The PDK used here is IHP SG13G2 with a modified .lib file: the timing, capacitance and power values were changed, while the .lef, .gds and wire RC files are unchanged. All results below are for the modified .lib, and differ from what the original PDK gives.

--- src/rtl/disp_clk_monitor_pkg.sv ---
// Shared types and defaults for the display clock monitor.
// Holds the FSM encoding, count width and window limits.
package disp_clk_monitor_pkg;

  localparam int CNT_W         = 16;
  localparam int DEF_WINDOW    = 1024;
  localparam int DEF_MIN_CNT   = 120;
  localparam int DEF_MAX_CNT   = 136;
  localparam int DEF_SETTLE    = 256;
  localparam int DEF_RST_PULSE = 16;
  localparam int DEF_MAX_RETRY = 3;

  typedef enum logic [2:0] {
    ST_IDLE,
    ST_SETTLE,
    ST_MEASURE,
    ST_FAULT,
    ST_HOLDOFF,
    ST_DEAD
  } mon_state_e;

  function automatic logic [CNT_W-1:0] sat_inc(
    input logic [CNT_W-1:0] v,
    input logic             en
  );
    if (en && (v != '1)) return v + CNT_W'(1);
    return v;
  endfunction

endpackage

--- src/rtl/disp_clk_monitor_sync_2ff.sv ---
// Two-flop synchronizer for a single asynchronous level.
// Both stages clear on rst_n so no stale level survives reset.
module sync_2ff (
  input  logic clk_in,
  input  logic rst_n,
  input  logic d,
  output logic q
);

  logic meta;

  always_ff @(posedge clk_in or negedge rst_n) begin
    if (!rst_n) begin
      meta <= 1'b0;
      q    <= 1'b0;
    end else begin
      meta <= d;
      q    <= meta;
    end
  end

endmodule

--- src/rtl/disp_clk_monitor.sv ---
// Display clock frequency monitor: counts disp_tog transitions
// per window, requests PLL re-lock on faults, latches dead.
module disp_clk_monitor
  import disp_clk_monitor_pkg::*;
#(
  parameter int WINDOW    = DEF_WINDOW,
  parameter int MIN_CNT   = DEF_MIN_CNT,
  parameter int MAX_CNT   = DEF_MAX_CNT,
  parameter int SETTLE    = DEF_SETTLE,
  parameter int RST_PULSE = DEF_RST_PULSE,
  parameter int MAX_RETRY = DEF_MAX_RETRY
) (
  input  logic             clk_in,
  input  logic             rst_n,
  input  logic             disp_tog,
  input  logic             disp_clk_ok,
  output logic             pll_rst_req,
  output logic             clk_good,
  output logic [CNT_W-1:0] meas_count,
  output logic [1:0]       fault_cnt,
  output logic             dead
);

  logic tog_s;
  logic tog_d;
  logic ok_s;
  logic tog_edge;

  sync_2ff u_tog_sync (
    .clk_in (clk_in),
    .rst_n  (rst_n),
    .d      (disp_tog),
    .q      (tog_s)
  );

  sync_2ff u_ok_sync (
    .clk_in (clk_in),
    .rst_n  (rst_n),
    .d      (disp_clk_ok),
    .q      (ok_s)
  );

  always_ff @(posedge clk_in or negedge rst_n) begin
    if (!rst_n) tog_d <= 1'b0;
    else        tog_d <= tog_s;
  end

  assign tog_edge = tog_s ^ tog_d;

  mon_state_e       state_q;
  mon_state_e       state_d;
  logic [CNT_W-1:0] timer_q;
  logic [CNT_W-1:0] timer_d;
  logic [CNT_W-1:0] ecnt_q;
  logic [CNT_W-1:0] ecnt_d;
  logic [CNT_W-1:0] win_cnt;
  logic [CNT_W-1:0] meas_d;
  logic [1:0]       fault_d;
  logic [1:0]       fault_inc;
  logic             good_d;
  logic             pll_d;
  logic             dead_d;
  logic             win_end;
  logic             in_range;
  logic             settle_done;
  logic             pulse_done;
  logic             retry_out;

  // Terminal-cycle edge is folded into the closing window
  assign win_cnt     = sat_inc(ecnt_q, tog_edge);
  assign win_end     = timer_q == CNT_W'(WINDOW - 1);
  assign in_range    = (win_cnt >= CNT_W'(MIN_CNT)) &&
                       (win_cnt <= CNT_W'(MAX_CNT));
  assign settle_done = timer_q == CNT_W'(SETTLE - 1);
  assign pulse_done  = timer_q == CNT_W'(RST_PULSE - 1);
  assign fault_inc   = (fault_cnt == 2'd3) ? 2'd3
                                           : fault_cnt + 2'd1;
  assign retry_out   = int'(fault_cnt) >= MAX_RETRY;

  always_ff @(posedge clk_in or negedge rst_n) begin
    if (!rst_n) state_q <= ST_IDLE;
    else        state_q <= state_d;
  end

  always_comb begin
    state_d = state_q;
    unique case (state_q)
      ST_IDLE: begin
        if (ok_s) state_d = ST_SETTLE;
      end
      ST_SETTLE: begin
        if (!ok_s)            state_d = ST_IDLE;
        else if (settle_done) state_d = ST_MEASURE;
      end
      ST_MEASURE: begin
        if (!ok_s)                     state_d = ST_FAULT;
        else if (win_end && !in_range) state_d = ST_FAULT;
      end
      ST_FAULT: begin
        if (retry_out)       state_d = ST_DEAD;
        else if (pulse_done) state_d = ST_HOLDOFF;
      end
      ST_HOLDOFF: begin
        // Only a fresh ok after a seen drop is trusted
        if (!ok_s) state_d = ST_IDLE;
      end
      ST_DEAD: begin
        state_d = ST_DEAD;
      end
      default: state_d = ST_IDLE;
    endcase
  end

  always_comb begin
    timer_d = '0;
    ecnt_d  = '0;
    meas_d  = meas_count;
    good_d  = clk_good;
    fault_d = fault_cnt;
    unique case (state_q)
      ST_SETTLE: begin
        if (state_d == ST_SETTLE) timer_d = timer_q + CNT_W'(1);
      end
      ST_MEASURE: begin
        if (!ok_s) begin
          good_d  = 1'b0;
          fault_d = fault_inc;
        end else if (win_end) begin
          meas_d = win_cnt;
          if (in_range) begin
            good_d  = 1'b1;
            fault_d = 2'd0;
          end else begin
            good_d  = 1'b0;
            fault_d = fault_inc;
          end
        end else begin
          timer_d = timer_q + CNT_W'(1);
          ecnt_d  = win_cnt;
        end
      end
      ST_FAULT: begin
        if (state_d == ST_FAULT) timer_d = timer_q + CNT_W'(1);
      end
      ST_DEAD: begin
        good_d = 1'b0;
      end
      default: begin
        timer_d = '0;
      end
    endcase
    pll_d  = (state_d == ST_FAULT) && (int'(fault_d) < MAX_RETRY);
    dead_d = state_d == ST_DEAD;
  end

  always_ff @(posedge clk_in or negedge rst_n) begin
    if (!rst_n) begin
      timer_q     <= '0;
      ecnt_q      <= '0;
      meas_count  <= '0;
      clk_good    <= 1'b0;
      fault_cnt   <= 2'd0;
      pll_rst_req <= 1'b0;
      dead        <= 1'b0;
    end else begin
      timer_q     <= timer_d;
      ecnt_q      <= ecnt_d;
      meas_count  <= meas_d;
      clk_good    <= good_d;
      fault_cnt   <= fault_d;
      pll_rst_req <= pll_d;
      dead        <= dead_d;
    end
  end

endmodule

--- config.mk ---
export PLATFORM = ihp-sg13g2
export DESIGN_NAME = disp_clk_monitor
export DESIGN_NICKNAME = d
export VERILOG_FILES = /design/src/rtl/disp_clk_monitor_pkg.sv /design/src/rtl/disp_clk_monitor_sync_2ff.sv /design/src/rtl/disp_clk_monitor.sv
export SDC_FILE = /design/constraint.sdc
export NUM_CORES = 1
export LEC_CHECK = 0
export ABC_AREA = 0
export BUFFER_PORTS_ARGS = -buffer_cell sg13g2_buf_2
export CORE_UTILIZATION = 55
export DETAILED_ROUTE_END_ITERATION = 16
export GPL_TIMING_DRIVEN = 0
export LIB_FILES = /design/modified/sg13g2_stdcell_typ_1p20V_25C.lib
export PLACE_DENSITY = 0.77
export SYNTH_ARGS = -nofsm -noshare
export SYNTH_HDL_FRONTEND = slang
export SYNTH_SLANG_ARGS = --single-unit
--- constraint.sdc ---
create_clock -name clk_in -period 2.8 [get_ports clk_in]
set_input_delay 0.28 -clock clk_in [delete_from_list [all_inputs] [get_ports clk_in]]
set_output_delay 0.28 -clock clk_in [all_outputs]
set_load 0.005 [all_outputs]
--- ihp-sg13g2_excerpts/config.mk ---
# Excerpt of ihp-sg13g2/config.mk
# A value set with ?= is a default, which the design's own settings replace.
export DONT_USE_CELLS += \
sg13g2_lgcp_1 \
sg13g2_sighold \
sg13g2_slgcp_1 \
sg13g2_dfrbp_2
export CORE_MARGIN ?= 17.5
export PLACE_DENSITY ?= 0.65
export MIN_ROUTING_LAYER    ?= Metal2
export MAX_ROUTING_LAYER    ?= Metal5
--- ihp-sg13g2_excerpts/tech.lef ---
# Excerpt of ihp-sg13g2/lef/sg13g2_tech.lef
LAYER Metal2
  TYPE ROUTING ;
  DIRECTION VERTICAL ;
  PITCH 0.48 ;
  WIDTH 0.20 ;
END Metal2
LAYER Metal3
  TYPE ROUTING ;
  DIRECTION HORIZONTAL ;
  PITCH 0.42 ;
  WIDTH 0.20 ;
END Metal3
LAYER Metal4
  TYPE ROUTING ;
  DIRECTION VERTICAL ;
  PITCH 0.48 ;
  WIDTH 0.20 ;
END Metal4
LAYER Metal5
  TYPE ROUTING ;
  DIRECTION HORIZONTAL ;
  PITCH 0.42 ;
  WIDTH 0.20 ;
END Metal5
# Excerpt of ihp-sg13g2/lef/sg13g2_stdcell.lef
SITE CoreSite
  CLASS CORE ;
  SIZE 0.48 BY 3.78 ;
END CoreSite
--- ihp-sg13g2_excerpts/setRC.tcl ---
# Excerpt of ihp-sg13g2/setRC.tcl
# Resistance in kohm and capacitance in pF, per um of wire. Final timing uses extracted values instead.
set_layer_rc -layer Metal2 -resistance 2.53519E-03 -capacitance 1.69121E-04
set_layer_rc -layer Metal3 -resistance 1.54329E-03 -capacitance 1.82832E-04
set_layer_rc -layer Metal4 -resistance 6.31424E-04 -capacitance 1.66454E-04
set_layer_rc -layer Metal5 -resistance 6.84051E-04 -capacitance 8.57431E-05
set_wire_rc -signal -resistance 2.07259E-03 -capacitance 1.73072E-04
set_wire_rc -clock -resistance 2.48603E-03 -capacitance 1.44812E-04
--- ihp-sg13g2_excerpts/modified/cells.lib ---
/* modified .lib: these are not the original PDK's values */
/* An excerpt, not the whole library; the values are the modified ones that the flow read. Cells:
   for some kinds of gate, the type with the most total area after synthesis (run 1). It also covers
   part of the worst setup path after layout (run 1). Delay tables are given for some arcs of that
   path, cut to the rows and columns near its slews and loads. Of an arc's conditions, only those
   that set its delay on the path are kept. The other tables are samples, cut to their first index
   points. Other cells, attributes and tables are omitted. */
/* /design/modified/sg13g2_stdcell_typ_1p20V_25C.lib (modified) */
library (sg13g2_stdcell_typ_1p20V_25C) {
  delay_model : table_lookup;
  capacitive_load_unit (1,pf);
  leakage_power_unit : "1pW";
  time_unit : "1ns";
  voltage_unit : "1V";
  nom_voltage : 1.2;
  power_lut_template (POWER_7x7ds1) {
    variable_1 : input_transition_time;
    variable_2 : total_output_net_capacitance;
  }
  lu_table_template (TIMING_DELAY_7x7ds1) {
    variable_1 : input_net_transition;
    variable_2 : total_output_net_capacitance;
  }
  power_lut_template (passive_POWER_7x1ds1) {
    variable_1 : input_transition_time;
  }
  cell (sg13g2_a21o_1) {
    area : 12.7008;
    pin (X) {
      direction : "output";
      function : "((A1*A2)+B1)";
      timing () {
        related_pin : "B1";
        timing_sense : positive_unate;
        timing_type : combinational;
        when : "(A1 * !A2)";
        cell_fall (TIMING_DELAY_7x7ds1) {
          index_1 ("0.0186, 0.0966");
          index_2 ("0.001, 0.0234");
          values ( \
            "0.0775206, 0.133088", \
            "0.105393, 0.16128" \
          );
        }
      }
    }
    pin (A1) {
      direction : "input";
      capacitance : 0.00209254;
    }
    pin (A2) {
      direction : "input";
      capacitance : 0.00216165;
    }
    pin (B1) {
      direction : "input";
      capacitance : 0.00202636;
    }
  }
  cell (sg13g2_a21oi_1) {
    area : 9.072;
    cell_leakage_power : 95.0159;
    pin (Y) {
      direction : "output";
      function : "!((A1*A2)+B1)";
    }
    pin (A1) {
      direction : "input";
      capacitance : 0.00232072;
    }
    pin (A2) {
      direction : "input";
      capacitance : 0.00234811;
    }
    pin (B1) {
      direction : "input";
      capacitance : 0.00221628;
    }
  }
  cell (sg13g2_and4_1) {
    area : 14.5152;
    cell_leakage_power : 88.1072;
    pin (X) {
      direction : "output";
      function : "(A*B*C*D)";
      timing () {
        related_pin : "B";
        timing_sense : positive_unate;
        timing_type : combinational;
        cell_rise (TIMING_DELAY_7x7ds1) {
          index_1 ("0.0186, 0.0966, 0.174");
          index_2 ("0.001, 0.0234, 0.039");
          values ( \
            "0.127583, 0.210797, 0.255763", \
            "0.157046, 0.240545, 0.285983", \
            "0.18056, 0.26552, 0.311143" \
          );
        }
      }
    }
    pin (A) {
      direction : "input";
      capacitance : 0.00187212;
    }
    pin (B) {
      direction : "input";
      capacitance : 0.00197167;
    }
    pin (C) {
      direction : "input";
      capacitance : 0.00196804;
    }
    pin (D) {
      direction : "input";
      capacitance : 0.00197433;
    }
  }
  cell (sg13g2_buf_1) {
    area : 7.2576;
    cell_leakage_power : 73.9124;
    pin (X) {
      direction : "output";
      function : "A";
      timing () {
        related_pin : "A";
        timing_sense : positive_unate;
        timing_type : combinational;
        cell_rise (TIMING_DELAY_7x7ds1) {
          index_1 ("0.0186, 0.0966, 0.174");
          index_2 ("0.001, 0.0234");
          values ( \
            "0.0323056, 0.0749548", \
            "0.0539333, 0.0969982", \
            "0.0674622, 0.111006" \
          );
        }
      }
    }
    pin (A) {
      direction : "input";
      capacitance : 0.00176544;
    }
  }
  cell (sg13g2_dfrbpq_1) {
    area : 48.9888;
    cell_leakage_power : 439.044;
    pin (Q) {
      direction : "output";
      function : "IQ";
      timing () {
        related_pin : "CLK";
        timing_sense : non_unate;
        timing_type : rising_edge;
        cell_rise (TIMING_DELAY_7x7ds1) {
          index_1 ("0.0186, 0.0966, 0.174");
          index_2 ("0.0234, 0.039, 0.0648");
          values ( \
            "0.214909, 0.256926, 0.32664", \
            "0.251911, 0.29404, 0.363407", \
            "0.276693, 0.318811, 0.388167" \
          );
        }
      }
    }
    pin (CLK) {
      direction : "input";
      capacitance : 0.00213265;
      internal_power () {
        rise_power (passive_POWER_7x1ds1) {
          index_1 ("0.0186, 0.0966, 0.174");
          values ( \
            "0.00629668, 0.00607648, 0.00609153" \
          );
        }
      }
    }
    pin (D) {
      direction : "input";
      capacitance : 0.00109311;
    }
    pin (RESET_B) {
      direction : "input";
      capacitance : 0.00391673;
    }
    ff (IQ,IQN) {
      clear : "RESET_B'";
      clocked_on : "CLK";
      next_state : "D";
    }
  }
  cell (sg13g2_inv_1) {
    area : 5.4432;
    cell_leakage_power : 79.384;
    pin (Y) {
      direction : "output";
      function : "!(A)";
      timing () {
        related_pin : "A";
        timing_sense : negative_unate;
        timing_type : combinational;
        cell_rise (TIMING_DELAY_7x7ds1) {
          index_1 ("0.0186, 0.0966, 0.174");
          index_2 ("0.001, 0.0234");
          values ( \
            "0.0121332, 0.0500892", \
            "0.0235017, 0.0751536", \
            "0.029181, 0.0950077" \
          );
        }
      }
    }
    pin (A) {
      direction : "input";
      capacitance : 0.0025807;
    }
  }
  cell (sg13g2_mux2_1) {
    area : 18.144;
    cell_leakage_power : 192.144;
    pin (X) {
      direction : "output";
      function : "(!S*A0)+(S*A1)";
      timing () {
        related_pin : "S";
        timing_sense : positive_unate;
        timing_type : combinational;
        when : "(!A0 * A1)";
        cell_fall (TIMING_DELAY_7x7ds1) {
          index_1 ("0.0186, 0.0966, 0.174, 0.3294");
          index_2 ("0.001, 0.0234");
          values ( \
            "0.0757617, 0.121872", \
            "0.097104, 0.143374", \
            "0.112482, 0.159693", \
            "0.136095, 0.185673" \
          );
        }
      }
    }
    pin (A0) {
      direction : "input";
      capacitance : 0.00205761;
    }
    pin (A1) {
      direction : "input";
      capacitance : 0.00213461;
    }
    pin (S) {
      direction : "input";
      capacitance : 0.00373723;
    }
  }
  cell (sg13g2_nand2_1) {
    area : 7.2576;
    cell_leakage_power : 88.5577;
    pin (Y) {
      direction : "output";
      function : "!(A*B)";
      internal_power () {
        related_pin : "B";
        rise_power (POWER_7x7ds1) {
          index_1 ("0.0186, 0.0966, 0.174");
          index_2 ("0.001, 0.0234, 0.039");
          values ( \
            "0.00166879, 0.00179501, 0.0017739", \
            "0.00153828, 0.00167855, 0.001683", \
            "0.00163781, 0.0016258, 0.00165754" \
          );
        }
      }
    }
    pin (A) {
      direction : "input";
      capacitance : 0.00199129;
    }
    pin (B) {
      direction : "input";
      capacitance : 0.0020549;
    }
  }
  cell (sg13g2_nand4_1) {
    area : 10.8864;
    pin (Y) {
      direction : "output";
      function : "!(A*B*C*D)";
      timing () {
        related_pin : "B";
        timing_sense : negative_unate;
        timing_type : combinational;
        cell_fall (TIMING_DELAY_7x7ds1) {
          index_1 ("0.0186, 0.0966, 0.174");
          index_2 ("0.001, 0.0234, 0.039");
          values ( \
            "0.0420217, 0.147027, 0.219204", \
            "0.0572917, 0.165923, 0.238454", \
            "0.0681662, 0.183841, 0.256905" \
          );
        }
      }
    }
    pin (A) {
      direction : "input";
      capacitance : 0.00198101;
    }
    pin (B) {
      direction : "input";
      capacitance : 0.00207713;
    }
    pin (C) {
      direction : "input";
      capacitance : 0.00209006;
    }
    pin (D) {
      direction : "input";
      capacitance : 0.00206954;
    }
  }
  cell (sg13g2_nor2_1) {
    area : 7.2576;
    cell_leakage_power : 56.388;
    pin (Y) {
      direction : "output";
      function : "!(A+B)";
      timing () {
        related_pin : "A";
        timing_sense : negative_unate;
        timing_type : combinational;
        cell_rise (TIMING_DELAY_7x7ds1) {
          index_1 ("0.0186, 0.0966, 0.174");
          index_2 ("0.001, 0.0234");
          values ( \
            "0.039431, 0.162542", \
            "0.061674, 0.191798", \
            "0.0737599, 0.217324" \
          );
        }
      }
      internal_power () {
        related_pin : "B";
        rise_power (POWER_7x7ds1) {
          index_1 ("0.0186, 0.0966, 0.174");
          index_2 ("0.001, 0.0234, 0.039");
          values ( \
            "0.00199674, 0.00237021, 0.00237245", \
            "0.00192217, 0.00214379, 0.00217554", \
            "0.00205991, 0.00212402, 0.00214104" \
          );
        }
      }
    }
    pin (A) {
      direction : "input";
      capacitance : 0.00288865;
    }
    pin (B) {
      direction : "input";
      capacitance : 0.00277311;
    }
  }
  cell (sg13g2_o21ai_1) {
    area : 9.072;
    cell_leakage_power : 79.7832;
    pin (Y) {
      direction : "output";
      function : "!((A1+A2)*B1)";
      timing () {
        related_pin : "A1";
        timing_sense : negative_unate;
        timing_type : combinational;
        cell_rise (TIMING_DELAY_7x7ds1) {
          index_1 ("0.0186, 0.0966, 0.174");
          index_2 ("0.001, 0.0234");
          values ( \
            "0.0367628, 0.122995", \
            "0.0524416, 0.140818", \
            "0.0626362, 0.156071" \
          );
        }
      }
    }
    pin (A1) {
      direction : "input";
      capacitance : 0.00269724;
    }
    pin (A2) {
      direction : "input";
      capacitance : 0.00267248;
    }
    pin (B1) {
      direction : "input";
      capacitance : 0.0025677;
    }
  }
  cell (sg13g2_or4_1) {
    area : 14.5152;
    cell_leakage_power : 88.1174;
    pin (X) {
      direction : "output";
      function : "(A+B+C+D)";
      timing () {
        related_pin : "A";
        timing_sense : positive_unate;
        timing_type : combinational;
        cell_fall (TIMING_DELAY_7x7ds1) {
          index_1 ("0.0186, 0.0966");
          index_2 ("0.001, 0.0234, 0.039");
          values ( \
            "0.182598, 0.267826, 0.308068", \
            "0.20826, 0.293467, 0.334413" \
          );
        }
      }
    }
    pin (A) {
      direction : "input";
      capacitance : 0.00214792;
    }
    pin (B) {
      direction : "input";
      capacitance : 0.00207263;
    }
    pin (C) {
      direction : "input";
      capacitance : 0.00204544;
    }
    pin (D) {
      direction : "input";
      capacitance : 0.0019773;
    }
  }
  cell (sg13g2_xnor2_1) {
    area : 14.5152;
    cell_leakage_power : 167.5;
    pin (Y) {
      direction : "output";
      function : "!(A^B)";
      timing () {
        related_pin : "A";
        timing_sense : non_unate;
        timing_type : combinational;
        cell_rise (TIMING_DELAY_7x7ds1) {
          index_1 ("0.0186, 0.0966");
          index_2 ("0.001, 0.0234, 0.039");
          values ( \
            "0.0456927, 0.156589, 0.232131", \
            "0.0688278, 0.18361, 0.259458" \
          );
        }
      }
    }
    pin (A) {
      direction : "input";
      capacitance : 0.00528448;
    }
    pin (B) {
      direction : "input";
      capacitance : 0.00478301;
    }
  }
}
Results with the modified .lib:
* Word level (Yosys, flattened, before mapping) *
Index checks and enable logic that the tools add are counted.

word-level totals
  flip-flop bits (word level) = 61
  output and inout bits = 21

cells by class
  $add $sub $neg = 3
  magnitude comparators = 4
  equal/unequal tests = 14
  muxes and demuxes = 29
  bitwise gates (word level) = 1
  reduce and logical (&&, ||, !) cells = 9

operator list
  operator                                                                              count
  16-bit 2-to-1 mux                                                                     9
  16-bit case mux with 3 select lines                                                   1
  16-bit by 1-bit adder with 16-bit output, second input constant                       2
  3-bit 2-to-1 mux                                                                      8
  3-bit case mux with 6 select lines                                                    1
  16-bit by 10-bit equality test with 1-bit output, second input constant               1
  16-bit by 4-bit equality test with 1-bit output, second input constant                1
  16-bit by 8-bit equality test with 1-bit output, second input constant                1
  16-bit by 7-bit greater-or-equal comparator with 1-bit output, second input constant  1
  16-bit by 8-bit less-or-equal comparator with 1-bit output, second input constant     1
  16-bit inequality test, second input constant                                         1
  2-bit 2-to-1 mux                                                                      5
  3-bit by 2-bit equality test with 1-bit output, second input constant                 3
  3-bit equality test, second input constant                                            3
  3-bit by 1-bit equality test with 1-bit output, second input constant                 2
  1-bit logical AND                                                                     4
  1-bit 2-to-1 mux                                                                      4
  3-bit zero test                                                                       1
  3-bit inequality test, second input constant                                          1
  3-bit AND reduction                                                                   1
  2-bit by 1-bit adder with 2-bit output, second input constant                         1
  2-bit equality test, second input constant                                            1
  2-bit greater-or-equal comparator, second input constant                              1
  2-bit < comparator, second input constant                                             1
  other kinds (5)                                                                       5

* Logic depth before layout (Yosys ltp) *
Gate-level depths: netlist (run 1).

  depth after elaboration = 14
  depth in mapped cells = 8
  depth with buffers taken out = 6

* Modules after synthesis *
A second synthesis (run 1) with hierarchy kept.

unflattened totals
  cell total of the unflattened synthesis = 306
  area total of the unflattened synthesis = 5370.5 um2

by module, submodules not included
  module            times used  cells each  area each (um2)  sequential area each (um2)
  disp_clk_monitor  1           302         5174.5           2792.4
  sync_2ff          2           2           98.0             98.0

* Worst setup path after synthesis (run 1) *
OpenSTA, ideal clock, no wires.

  kind = reg-to-reg
  from = register ecnt_q[2]
  to = register pll_rst_req
  library setup time = 129 ps
  arrival time = 921 ps
  slack = 1750 ps
  stages on the path, launching flop included = 7
  path buffers = 0
  cell sequence = dfrbpq_1 -> and4_1 -> nand4_1 -> mux2_1 -> or4_1 -> a21o_1 -> a221oi_1

between the ends
  longest elaborated chain between the ends = 13

RTL lines
  item                                                                                                                                         RTL line                                        text
  start, declared                                                                                                                              disp_clk_monitor.sv:54                          logic [CNT_W-1:0] ecnt_q;
  start signal, assigned                                                                                                                       disp_clk_monitor.sv:167                         ecnt_q <= ecnt_d;
  branches (longest 3 deep; another with 16-bit by 1-bit adder with 16-bit output)                                                             n/a
  16-bit 2-to-1 mux *                                                                                                                          disp_clk_monitor_pkg.sv:27                      return v;
  16-bit by 7-bit greater-or-equal comparator with 1-bit output or 16-bit by 8-bit less-or-equal comparator with 1-bit output (tied branches)  disp_clk_monitor.sv:72, disp_clk_monitor.sv:73
  1-bit logical AND *                                                                                                                          disp_clk_monitor.sv:72                          assign in_range = (win_cnt >= CNT_W'(MIN_CNT)) &&
  1-bit zero test                                                                                                                              disp_clk_monitor.sv:97                          else if (win_end && !in_range) state_d = ST_FAULT;
  1-bit logical AND                                                                                                                            disp_clk_monitor.sv:97
  3-bit 2-to-1 mux                                                                                                                             disp_clk_monitor.sv:97
  3-bit 2-to-1 mux                                                                                                                             disp_clk_monitor.sv:96                          if (!ok_s) state_d = ST_FAULT;
  3-bit case mux with 6 select lines                                                                                                           disp_clk_monitor.sv:87                          unique case (state_q)
  3-bit by 2-bit equality test with 1-bit output                                                                                               disp_clk_monitor.sv:152                         pll_d = (state_d == ST_FAULT) && (int'(fault_d) < MAX_RETRY);
  1-bit logical AND *                                                                                                                          disp_clk_monitor.sv:152
  net pll_d                                                                                                                                    disp_clk_monitor.sv:61                          logic pll_d;
  end signal, assigned                                                                                                                         disp_clk_monitor.sv:171                         pll_rst_req <= pll_d;
  end, declared                                                                                                                                disp_clk_monitor.sv:17                          output logic pll_rst_req,

Mark *: on every way through the listed nets, which the timed path passes. The select of a mux whose other input is x is not followed.
A chain may end at the register's enable or synchronous reset.

* Final worst setup path (run 1) *
  from = register ecnt_q[1]
  to = register pll_rst_req

The elaborated chain is that of the path after synthesis.

* The excerpt's cells in the synthesized netlist (run 1) *
instances and area
  library cell      count  area (um2)
  dfrbpq_1          61     2988.3
  nor2_1            45     326.6
  nand2_1           34     246.8
  o21ai_1           24     217.7
  xnor2_1           14     203.2
  and4_1            7      101.6
  nand4_1           8      87.1
  a21oi_1           9      81.6
  buf_1             11     79.8
  a21o_1            6      76.2
  inv_1             11     59.9
  or4_1             4      58.1
  mux2_1            3      54.4
  other types (16)  72     836.3
  total             309    5417.7

* Slew, load and delay along the final worst setup path (run 1) *
Loads are pin plus wire capacitance. Wire resistance can move a delay away from a plain table lookup.

start of the path
  kind = reg-to-reg
  clock arrival at the launching flip-flop = 0.1829 ns

arcs
  library cell  pins      transitions   wire delay to the input (ns)  input slew (ns)  fanout  load capacitance (pF)  cell delay (ns)
  dfrbpq_1      CLK -> Q  rise -> rise  0.0000                        0.0159           6       0.0296                 0.2299
  and4_1        B -> X    rise -> rise  0.0007                        0.1218           4       0.0130                 0.2098
  nand4_1       B -> Y    rise -> fall  0.0002                        0.0767           3       0.0144                 0.1176
  mux2_1        S -> X    fall -> fall  0.0002                        0.1136           1       0.0029                 0.1044
  or4_1         A -> X    fall -> fall  0.0000                        0.0248           2       0.0126                 0.2288
  a21o_1        B1 -> X   fall -> fall  0.0002                        0.0708           1       0.0070                 0.1112
  a221oi_1      B1 -> Y   fall -> rise  0.0001                        0.0330           1       0.0061                 0.1255

at the end point
  arrival time = 1.3114 ns
  required time = 2.8405 ns
  slack = 1.5292 ns

Results with the modified .lib:
==> flow_summary.yaml, run 1 <==
finish:
  final_cell_area_um2: 6180
  diodes: 0
  register_area_um2: 2990
  layout-drive-gt1-share_pct: 13.2
  syn_to_final_growth_pct: 14.0
  multi_input_area_um2: 2290
  final_util_pct: 66.1
  fin_nets: 373
  fillers: 462
setup_path:
  slowest_delay_ps: 230
  rrSetupSlack_ps: 1530
  critical-path-top-delay-family: "simple AND/OR/NAND/NOR gates"
  cp_num_buf_inv: 0
  path_class: "reg -> reg"
  crit_path_start: "ecnt_q[1]"
  crit_chain: "and4_1 > nand4_1 > mux2_1 > or4_1 > a21o_1 > a221oi_1"
  crit_fanout: 6
  reg2reg_depth: 6
  cpMaxStageDelayCell: "dfrbpq_1"
  critical_path_arrival_ps: 1310
  end_kind: "register"
  r2r-end: "pll_rst_req"
  crit_path_start_kind: "register"
  r2r-start: "ecnt_q[1]"
  critPathRequiredTime_ps: 2840
  endpoint: "pll_rst_req"
  cp_num_cells: 6
timing:
  fin_setup_tns_ps: 0
  slew_viol_final: 0
  worstMarginPinSlew_ps: 223
  hold_viol: 0
  fin_crit_ps: 1270
  drv_fanout: 1
  rsz0062_at_grt: "no"
  slew_headroom_pct: 91.1
  hold_slack_ps: 163
  fmaxAchievable_ghz: 0.787
  finClkSkew_ps: 2.95
  finalCritPeriodShare_pct: 45.4
  setup_viol: 0
global_routing:
  grt_usage_pct: 7.38
  gr-total-overflow: 0
  grt_max_degree: 17
  grt_pass1_wl_mm: 14.9
  first_global_vias: 2500
  grt_antenna_before_repair: 0
power_and_ir_drop:
  power_density_nw_per_um2: 200
  vdd_drop_max_v: 0.00138
  leakage_nw: 189
  total_power_mw: 1.24
die:
  fp.dieW_um: 134
  core_um2: 9340
  die-area_um2: 18000
  initial_core_util_pct: 58.0
  n_tap_cell: 0
  io-pin-count: 25
  fp.dieH_um: 134
  num_rows: 25
clock_tree:
  postCtsHoldBufs: 0
  cts_buffer_depth: 2
  clk_pin_slew_ps: 20
  postCtsSetupBuffers: 0
  clockRootBuffer: "buf_4"
  cts.sinks: 61
  clk_latency_ps: 180
  cts.htree.levels: 4
  cts_made_buffers: 17
  cts_resized: 0
  cts_tree: "done"
yosys:
  synth_nets: 313
  synth-seq-area-share_pct: 55.2
  netlist_area_um2: 5420
  synth_warnings: 1
  synth_compound_area_share_pct: 8.60
  synthMuxAreaShare_pct: 1.37
  ys_types: 29
  syn_area_per_cell_um2: 17.5
  synth_simple_gate_area_share_pct: 24.8
  synth_comb_area_leader: "simple AND/OR/NAND/NOR gates"
  syn_inst: 309
  ys_ff_latch: 61
  yosys.area_share.xor_xnor_pct: 7.50
run:
  cap_violations: 0
route:
  avgViaCountPerCell: 6.39
  first_pass_iters: 4
  routed_wirelength_mm: 8.86
  detail-route-antenna-nets: 0
  drc: 0
  routedWlPerCell_um: 24.0
  vias: 2363
  dr.first_iter.drc_count: 167
placement:
  hpwl_mm: 6.62
  placed_area_um2: 5760
  io_buffers: 24
  gp_congestion: 0.465
outcome:
  violations: "max-fanout violations"
  status: "complete, but fails checks"
worst_hold_path:
  hold_class: "in -> reg"
[how the worst min path moves through the flow]
stage                    start         endpoint  slack, ps  cells past startpoint
4_1_cts               disp_tog  u_tog_sync.meta        160                      1
3_5_place_dp   u_tog_sync.meta     u_tog_sync.q        180                      0
2_1_floorplan   u_ok_sync.meta      u_ok_sync.q        180                      0
6_report              disp_tog  u_tog_sync.meta        160                      1
3_3_place_gp   u_tog_sync.meta     u_tog_sync.q        180                      0
5_1_grt               disp_tog  u_tog_sync.meta        140                      1
[logic make-up after synthesis]
kind of cell	after synthesis
XOR/XNOR	28
AO/OA/AOI/OAI	46
multiplexers	4
AND/OR/NAND/NOR	148
buffers and inverters	22
flip-flops	61
[synthesized netlist by cell type]
cell type / n / area share, %
nand3b_1: 2 / 0.47
and4_1: 7 / 1.9
and2_1: 8 / 1.3
nor4_2: 2 / 0.80
dfrbpq_1: 61 / 55
or4_1: 4 / 1.1
nor3_2: 2 / 0.60
mux2_1: 3 / 1.0
a21o_1: 6 / 1.4
nand4_1: 8 / 1.6
o21ai_1: 24 / 4.0
nand3_1: 12 / 2.0
mux2_2: 1 / 0.37
nand2b_1: 3 / 0.50
nor3_1: 10 / 1.7
a221oi_1: 4 / 1.1
nor2_1: 45 / 6.0
xnor2_1: 14 / 3.8
or3_1: 1 / 0.23
inv_1: 11 / 1.1
nor2b_1: 1 / 0.17
or2_1: 1 / 0.17
and3_1: 2 / 0.47
a22oi_1: 3 / 0.60
nand2_1: 34 / 4.6
a21oi_1: 9 / 1.5
nor4_1: 6 / 1.2
xor2_1: 14 / 3.8
buf_1: 11 / 1.5
[where the power goes]
part	internal [mW]	switching (mW)
sequential	0.676	0.00237
combinational	0.00654	0.0192
clock	0.330	0.202
[per-layer routing]
layer	vias up	global-route usage, %	wire, um
Metal5	-	0	0
Metal4	0	0.156	144
Metal3	32	11.7	4050
Metal2	1091	18.4	4660
Metal1	1240	-	-
[per-stage QoR]
step	setup WS [ps]	cells
CTS	1550	370
global route	1420	370
detailed placement	1560	350
floorplan	1750	309
global placement	1600	333
finish	1530	370
[state kept, by name, summed over array words and instances (netlist names), 2 cells and up]
register	cells
meas_count	16
state_q	3
fault_cnt	2
ecnt_q	16
timer_q	16
[area by class of cell]
class / count / share of cell area, %
buffer: 11 / 1.29
multi-input combinational: 226 / 37.1
sequential: 61 / 48.4
clock buffer: 20 / 6.78
timing repair buffer: 41 / 5.52
inverter: 11 / 0.969
[worst register-to-register path, stage delays in order, from the launching register on]
cell	delay (ps)
dfrbpq_1	230
and4_1	210
nand4_1	120
mux2_1	100
or4_1	230
a21o_1	110
a221oi_1	130
[placed cells by master, fill, tap and decap left out, types with 3 or more instances in the layout]
cell type	instances
dfrbpq_1	61
nor2_1	45
nand2_1	34
buf_1	28
buf_2	27
o21ai_1	24
buf_8	16
xor2_1	14
xnor2_1	14
nand3_1	12
inv_1	11
nor3_1	10
a21oi_1	9
nand4_1	8
and2_1	8
and4_1	7
nor4_1	6
a21o_1	6
or4_1	4
a221oi_1	4
nand2b_1	3
a22oi_1	3
mux2_1	3
No activity file was read; power rests on OpenSTA's default activity.
==> run 2, diff against run 1 <==
--- a/config.mk
+++ b/config.mk
@@ -7,7 +7,7 @@
 export LEC_CHECK = 0
 export ABC_AREA = 0
 export BUFFER_PORTS_ARGS = -buffer_cell sg13g2_buf_2
-export CORE_UTILIZATION = 55
+export CORE_UTILIZATION = 53
 export DETAILED_ROUTE_END_ITERATION = 16
 export GPL_TIMING_DRIVEN = 0
 export LIB_FILES = /design/modified/sg13g2_stdcell_typ_1p20V_25C.lib
==> constraint.sdc (replaced) <==
create_clock -name clk_in -period 1.05 [get_ports clk_in]
set_input_delay 0.105 -clock clk_in [delete_from_list [all_inputs] [get_ports clk_in]]
set_output_delay 0.105 -clock clk_in [all_outputs]
set_load 0.005 [all_outputs]
Results with the modified .lib:
==> run 2 against run 1 <==
Effect of this change: the flow finishes with violations (max-fanout violations, negative setup slack); largest cell class unchanged; critical path type unchanged; via count increased by 16%; setup slack got worse by 1600 ps; combinational power increased to 3.8 times the previous value; non-clock buffer count increased by 71; sequential share of layout area decreased by 5.1 points; flip-flop and latch count unchanged; fmax increased by 9.1%; die area increased by 2.8%; register-to-register slack got worse by 1600 ps; highest routed layer unchanged; global-route usage increased by 0.23 points; core utilization increased by 4.5 points; count of clock-buffer cells in the layout unchanged.
==> flow_summary.yaml, run 2 (synthesis results as in run 1) <==
placement:
  gp_congestion: 0.464
  io_buffers: 24
  hpwl_mm: 6.52
  place_ws_ps: -158
  placed_cells: 349
power_and_ir_drop:
  pwr-share-clk_pct: 42.8
  p_sw_uw: 616
  leakage_nw: 191
  p_seq_share_pct: 54.3
  power_density_nw_per_um2: 477
  combPwrFrac_pct: 2.9
  internal_power_mw: 2.72
  vdd_drop_max_v: 0.00888
  switching_share_pct: 18.5
clock_tree:
  cts.sinks: 61
  cts_made_buffers: 17
  cts.htree.levels: 4
  cts_tree: "done"
  cts_buffer_depth: 2
  clk_pin_slew_ps: 20
  clk_latency_ps: 190
  clockRootBuffer: "buf_4"
setup_path:
  r2r-end: "pll_rst_req"
  critical_path_arrival_ps: 1210
  crit_path_start_kind: "register"
  r2r-start: "timer_q[0]"
  path_class: "reg -> reg"
  end_kind: "register"
  reg2reg_depth: 8
  critPathRequiredTime_ps: 1100
  rrSetupSlack_ps: -110
  crit_fanout: 4
die:
  io-pin-count: 25
  initial_core_util_pct: 54.7
  core_um2: 9910
  fp.dieH_um: 136
  die-area_um2: 18500
  fp.dieW_um: 136
  num_rows: 26
  n_tap_cell: 0
route:
  detail-route-antenna-nets: 0
  drc: 0
  dr.first_iter.drc_count: 258
  routed_wirelength_mm: 10.6
  routedWlPerCell_um: 23.9
  avgViaCountPerCell: 6.22
  first_pass_iters: 4
  vias: 2743
finish:
  syn_to_final_growth_pct: 29.1
  fin_nets: 444
  diodes: 0
  final_common_cell: "buf_1"
  stdcell_count: 441
  fillers: 417
  final_cell_mix: "buf_1 (76), buf_2 (42), dfrbpq_1 (40)"
  register_area_um2: 3030
  layout-drive-gt1-share_pct: 25.9
  top_regs: "ecnt_q x16, meas_count x16, timer_q x16"
  multi_input_area_um2: 2400
timing:
  fin_crit_ps: 1160
  finClkSkew_ps: 8.48
  fmaxAchievable_ghz: 0.859
  drv_fanout: 1
  setup_ws_ps: -115
  hold_viol: 0
  slew_headroom_pct: 93.7
  finalCritPeriodShare_pct: 111
  worstMarginPinSlew_ps: 158
  setup_viol: 21
  rsz0062_at_grt: "yes"
  slew_viol_final: 0
worst_hold_path:
  hold_class: "in -> async"
global_routing:
  grt_usage_pct: 7.61
  grt_max_degree: 17
  grt_use_metal3_pct: 12.1
  globalRoutemetal2Util_pct: 18.8
  grt_pass1_wl_mm: 15.5
  gr-total-overflow: 0
  grt-busiest-layer: "Metal2"
  first_global_vias: 2608
  grt_antenna_before_repair: 0
  metal4_usage_pct: 0.255
outcome:
  violations: "max-fanout violations, negative setup slack"
  status: "complete, but fails checks"
run:
  cap_violations: 0
## run 2: cell types whose count changed in the layout (fill, tap and decap cells not counted), moves of 2 or more
cell | previous run | this run
buf_8 | 16 | 19
nor3_2 | 2 | 4
nor4_1 | 6 | 2
nor4_2 | 2 | 6
buf_1 | 28 | 76
dlygate4sd3_1 | 0 | 2
nor3_1 | 10 | 8
dfrbpq_1 | 61 | 40
buf_2 | 27 | 42
dfrbpq_2 | 0 | 21
nor2_1 | 45 | 33
buf_4 | 1 | 3
nor2_2 | 0 | 12
## run 2: power by group through the flow
stage          combinational, mW  clock [mW]  sequential, mW
2_1_floorplan             0.0249           0            1.82
3_3_place_gp              0.0573           0            1.82
3_5_place_dp              0.0672           0            1.82
4_1_cts                   0.0742        1.44            1.81
5_1_grt                    0.108        1.55            1.81
6_report                  0.0968        1.43            1.81
## run 2: layout make-up
cell class	instances	area share, %
flip-flops and latches	61	43.3
multi-input cells	226	34.4
repair buffers	113	13.9
clock buffers	20	5.99
plain buffers	10	1.58
inverters	11	0.856
## run 2: through the flow
step / util, % / instance area (um2) / TNS [ps] / power, mW / hold slack (ps)
2_1_floorplan: - / 5420 / 0 / 1.84 / 136
3_3_place_gp: 56.9 / 5640 / -1660 / 1.87 / 174
3_5_place_dp: 58.1 / 5750 / -2910 / 1.89 / 174
4_1_cts: 66.2 / 6560 / -50.7 / 3.33 / 178
5_1_grt: 70.6 / 6990 / -1830 / 3.47 / 181
6_report: 70.6 / 6990 / -781 / 3.34 / 177
## run 2: worst max path at each step
stage / cells after the start / slack, ps / start / end
after floorplan: 6 / 0.06 / ecnt_q[2] / pll_rst_req
after global placement: 8 / -150 / timer_q[0] / pll_rst_req
after detailed placement: 8 / -160 / timer_q[0] / pll_rst_req
after CTS: 7 / -30 / ecnt_q[0] / pll_rst_req
after global routing: 8 / -180 / timer_q[0] / pll_rst_req
final: 8 / -110 / timer_q[0] / pll_rst_req
## run 2: timing repair
item	4_1_cts	5_1_grt
resized for setup	30	40
pin swaps	26	41
hold endpoints to repair	2	0
cloned	0	0
setup buffers	38	40
endpoints found under the setup margin	36	33
hold buffers	2	0
## run 2: critical path, cell delays in order, from the launching register on
cell and delay (ps):
dfrbpq_2 180, nand3_1 50, buf_2 70, nor4_2 150, nand3_1 70, buf_2 60, or4_1 210, a21o_1 110
a221oi_1 120
## run 2: layer usage
| layer | up-vias | wire, um |
|---|---|---|
| Metal4 | 0 | 699 |
| Metal2 | 1256 | 5370 |
| Metal5 | - | 0 |
| Metal3 | 103 | 4490 |
| Metal1 | 1384 | - |
==> run 3, diff against run 2 <==
--- a/config.mk
+++ b/config.mk
@@ -7,11 +7,13 @@
 export LEC_CHECK = 0
 export ABC_AREA = 0
 export BUFFER_PORTS_ARGS = -buffer_cell sg13g2_buf_2
+export CORE_MARGIN = 24
 export CORE_UTILIZATION = 53
 export DETAILED_ROUTE_END_ITERATION = 16
 export GPL_TIMING_DRIVEN = 0
 export LIB_FILES = /design/modified/sg13g2_stdcell_typ_1p20V_25C.lib
-export PLACE_DENSITY = 0.77
+export PLACE_DENSITY = 0.76
 export SYNTH_ARGS = -nofsm -noshare
 export SYNTH_HDL_FRONTEND = slang
+export SYNTH_HIERARCHICAL = 1
 export SYNTH_SLANG_ARGS = --single-unit
Results with the modified .lib:
==> run 3 against run 2 <==
Effect of this change: the flow still finishes with violations (max-fanout violations, negative setup slack); cell area increased by 6.3%; power increased by 0.92%; hold slack got worse by 5.9 ps; sequential share of layout area decreased by 2.5 points; clock power about the same; area after synthesis decreased by 0.87%.
==> flow_summary.yaml, run 3 <==
setup_path:
  crit_path_start_kind: "register"
  slowest_delay_ps: 190
  path_class: "reg -> reg"
  critPathRequiredTime_ps: 1100
  cpMaxStageDelayCell: "dfrbpq_2"
  end_kind: "register"
  critical-path-top-delay-family: "simple AND/OR/NAND/NOR gates"
  critical_path_arrival_ps: 1240
  cp_num_buf_inv: 2
  crit_chain: "buf_1 > nor3_1 > o21ai_1 > a221oi_1 > nor2b_1 > buf_1 > or4_1 > a221oi_1"
  reg2reg_depth: 8
  cp_num_cells: 8
  crit_fanout: 5
power_and_ir_drop:
  power_density_nw_per_um2: 453
  vdd_drop_max_v: 0.00484
  leakage_nw: 156
timing:
  worstMarginPinSlew_ps: 204
  rsz0062_at_grt: "yes"
  fin_setup_tns_ps: -1730
  fin_crit_ps: 1190
  finalCritPeriodShare_pct: 113
  setup_ws_ps: -135
  setup_viol: 36
  finClkSkew_ps: 5.18
  hold_viol: 0
  slew_headroom_pct: 91.9
  drv_fanout: 1
  hold_slack_ps: 171
  fmaxAchievable_ghz: 0.844
  slew_viol_final: 0
clock_tree:
  clk_pin_slew_ps: 20
  clockRootBuffer: "buf_4"
  cts.sinks: 61
  cts_tree: "done"
  cts_made_buffers: 17
  clk_latency_ps: 190
  cts.htree.levels: 4
  cts_buffer_depth: 2
outcome:
  violations: "max-fanout violations, negative setup slack"
  status: "complete, but fails checks"
route:
  first_pass_iters: 4
  routed_wirelength_mm: 12.7
  dr.first_iter.drc_count: 249
  vias: 2932
  avgViaCountPerCell: 6.39
  routedWlPerCell_um: 27.6
  drc: 0
  detail-route-antenna-nets: 0
global_routing:
  grt_use_metal3_pct: 9.94
  grt_usage_pct: 6.60
  grt_antenna_before_repair: 0
  grt_max_degree: 17
  grt-busiest-layer: "Metal2"
  metal4_usage_pct: 0.146
  first_global_vias: 2639
  grt_pass1_wl_mm: 16.2
  gr-total-overflow: 0
  globalRoutemetal2Util_pct: 17.1
yosys:
  ys.flop_type: "dfrbpq_1"
  ys_types: 30
  netlist_area_um2: 5370
  synth_nets: 310
  synth-seq-area-share_pct: 55.6
  netlist_top_cells_area: "dfrbpq_1 (56%), nand2_1 (5.1%), xor2_1 (4.6%)"
  synth_top_area_share_pct: 55.6
  yosysTopAreaCell: "dfrbpq_1"
  synth_common_cells: "dfrbpq_1 (61), nand2_1 (38), nor2_1 (30), nor3_1 (21), o21ai_1 (21)"
  syn_area_per_cell_um2: 17.6
  syn_inst: 306
  synth_warnings: 5
  yosysMostFrequentCell: "dfrbpq_1"
  ys_ff_latch: 61
run:
  cap_violations: 0
die:
  die-area_um2: 22100
  io-pin-count: 25
  n_tap_cell: 0
  core_um2: 9480
  fp.dieH_um: 149
  initial_core_util_pct: 56.7
  num_rows: 25
  fp.dieW_um: 149
finish:
  fillers: 337
  final_util_pct: 78.4
  syn_to_final_growth_pct: 38.4
  final_cell_area_um2: 7430
  diodes: 0
  stdcell_count: 459
  final_common_cell: "buf_1"
  fin_nets: 462
  top_regs: "ecnt_q x16, meas_count x16, timer_q x16"
  final_cell_mix: "buf_1 (90), buf_2 (42), dfrbpq_1 (37)"
  layout-drive-gt1-share_pct: 30.1
placement:
  hpwl_mm: 6.64
  placed_cells: 349
  io_buffers: 24
  gp_congestion: 0.466
  placed_area_um2: 5730
worst_hold_path:
  hold_class: "in -> async"
-- run 3: cell count changes after synthesis, moves of 4 or more --
cell,before,now
nor3_1,10,21
nor2_1,45,30
a21oi_1,9,14
nand2_1,34,38
xnor2_1,14,10
and3_1,2,7
-- run 3: per-layer routing --
layer / vias to the layer above / wire, um
Metal4: 2 / 1170
Metal1: 1432 / -
Metal2: 1331 / 6580
Metal3: 167 / 4880
Metal5: - / 36
-- run 3: timing repair --
action	in CTS	in global routing
pin swaps	21	47
endpoints found under the hold margin	2	0
hold buffers	2	0
gates resized for setup	37	71
setup endpoints to repair	53	46
setup buffers	49	47
-- run 3: cell type report --
| type | count | area, um2 | area share (%) |
|---|---|---|---|
| Multi-Input combinational cell | 222 | 2440 | 32.8 |
| Sequential cell | 61 | 3030 | 40.8 |
| Buffer | 10 | 216 | 2.91 |
| Timing Repair Buffer | 134 | 1260 | 17.0 |
| Inverter | 12 | 65.3 | 0.879 |
| Clock buffer | 20 | 419 | 5.64 |
-- run 3: kinds of logic after synthesis --
group / after synthesis / share of synthesized area [%]
AND/OR/NAND/NOR: 146 / 24.7
flip-flops: 61 / 55.6
AO/OA/AOI/OAI: 48 / 8.98
XOR/XNOR: 27 / 7.30
buffers and inverters: 23 / 3.01
multiplexers: 1 / 0.338
-- run 3: final timing paths --
kind / startpoint / to / slack (ps)
hold / removal: rst_n / u_tog_sync/q / 170
min in group clk_in: u_ok_sync/meta / u_ok_sync/q / 180
setup reg to reg: ecnt_q[5] / pll_rst_req / -140
max in group asynchronous: rst_n / timer_q[14] / 560
hold reg to reg: u_ok_sync/meta / u_ok_sync/q / 180
setup / recovery: ecnt_q[5] / pll_rst_req / -140
-- run 3: worst reg2reg max path: stages, from the launching register on --
cell	delay (ps)
dfrbpq_2	190
buf_1	50
nor3_1	190
o21ai_1	50
a221oi_1	170
nor2b_1	70
buf_1	50
or4_1	180
a221oi_1	110
-- run 3: per-stage QoR --
| stage | worst slack (ps) | total power [mW] |
|---|---|---|
| finish | -135 | 3.37 |
| global route | -185 | 3.50 |
| CTS | -32.3 | 3.34 |
| detailed placement | -198 | 1.89 |
| global placement | -167 | 1.88 |
| floorplan | 35.7 | 1.85 |
-- run 3: where the power goes --
group	internal, mW	switching, mW
logic	0.0428	0.0724
clock network	0.879	0.560
registers	1.81	0.00705
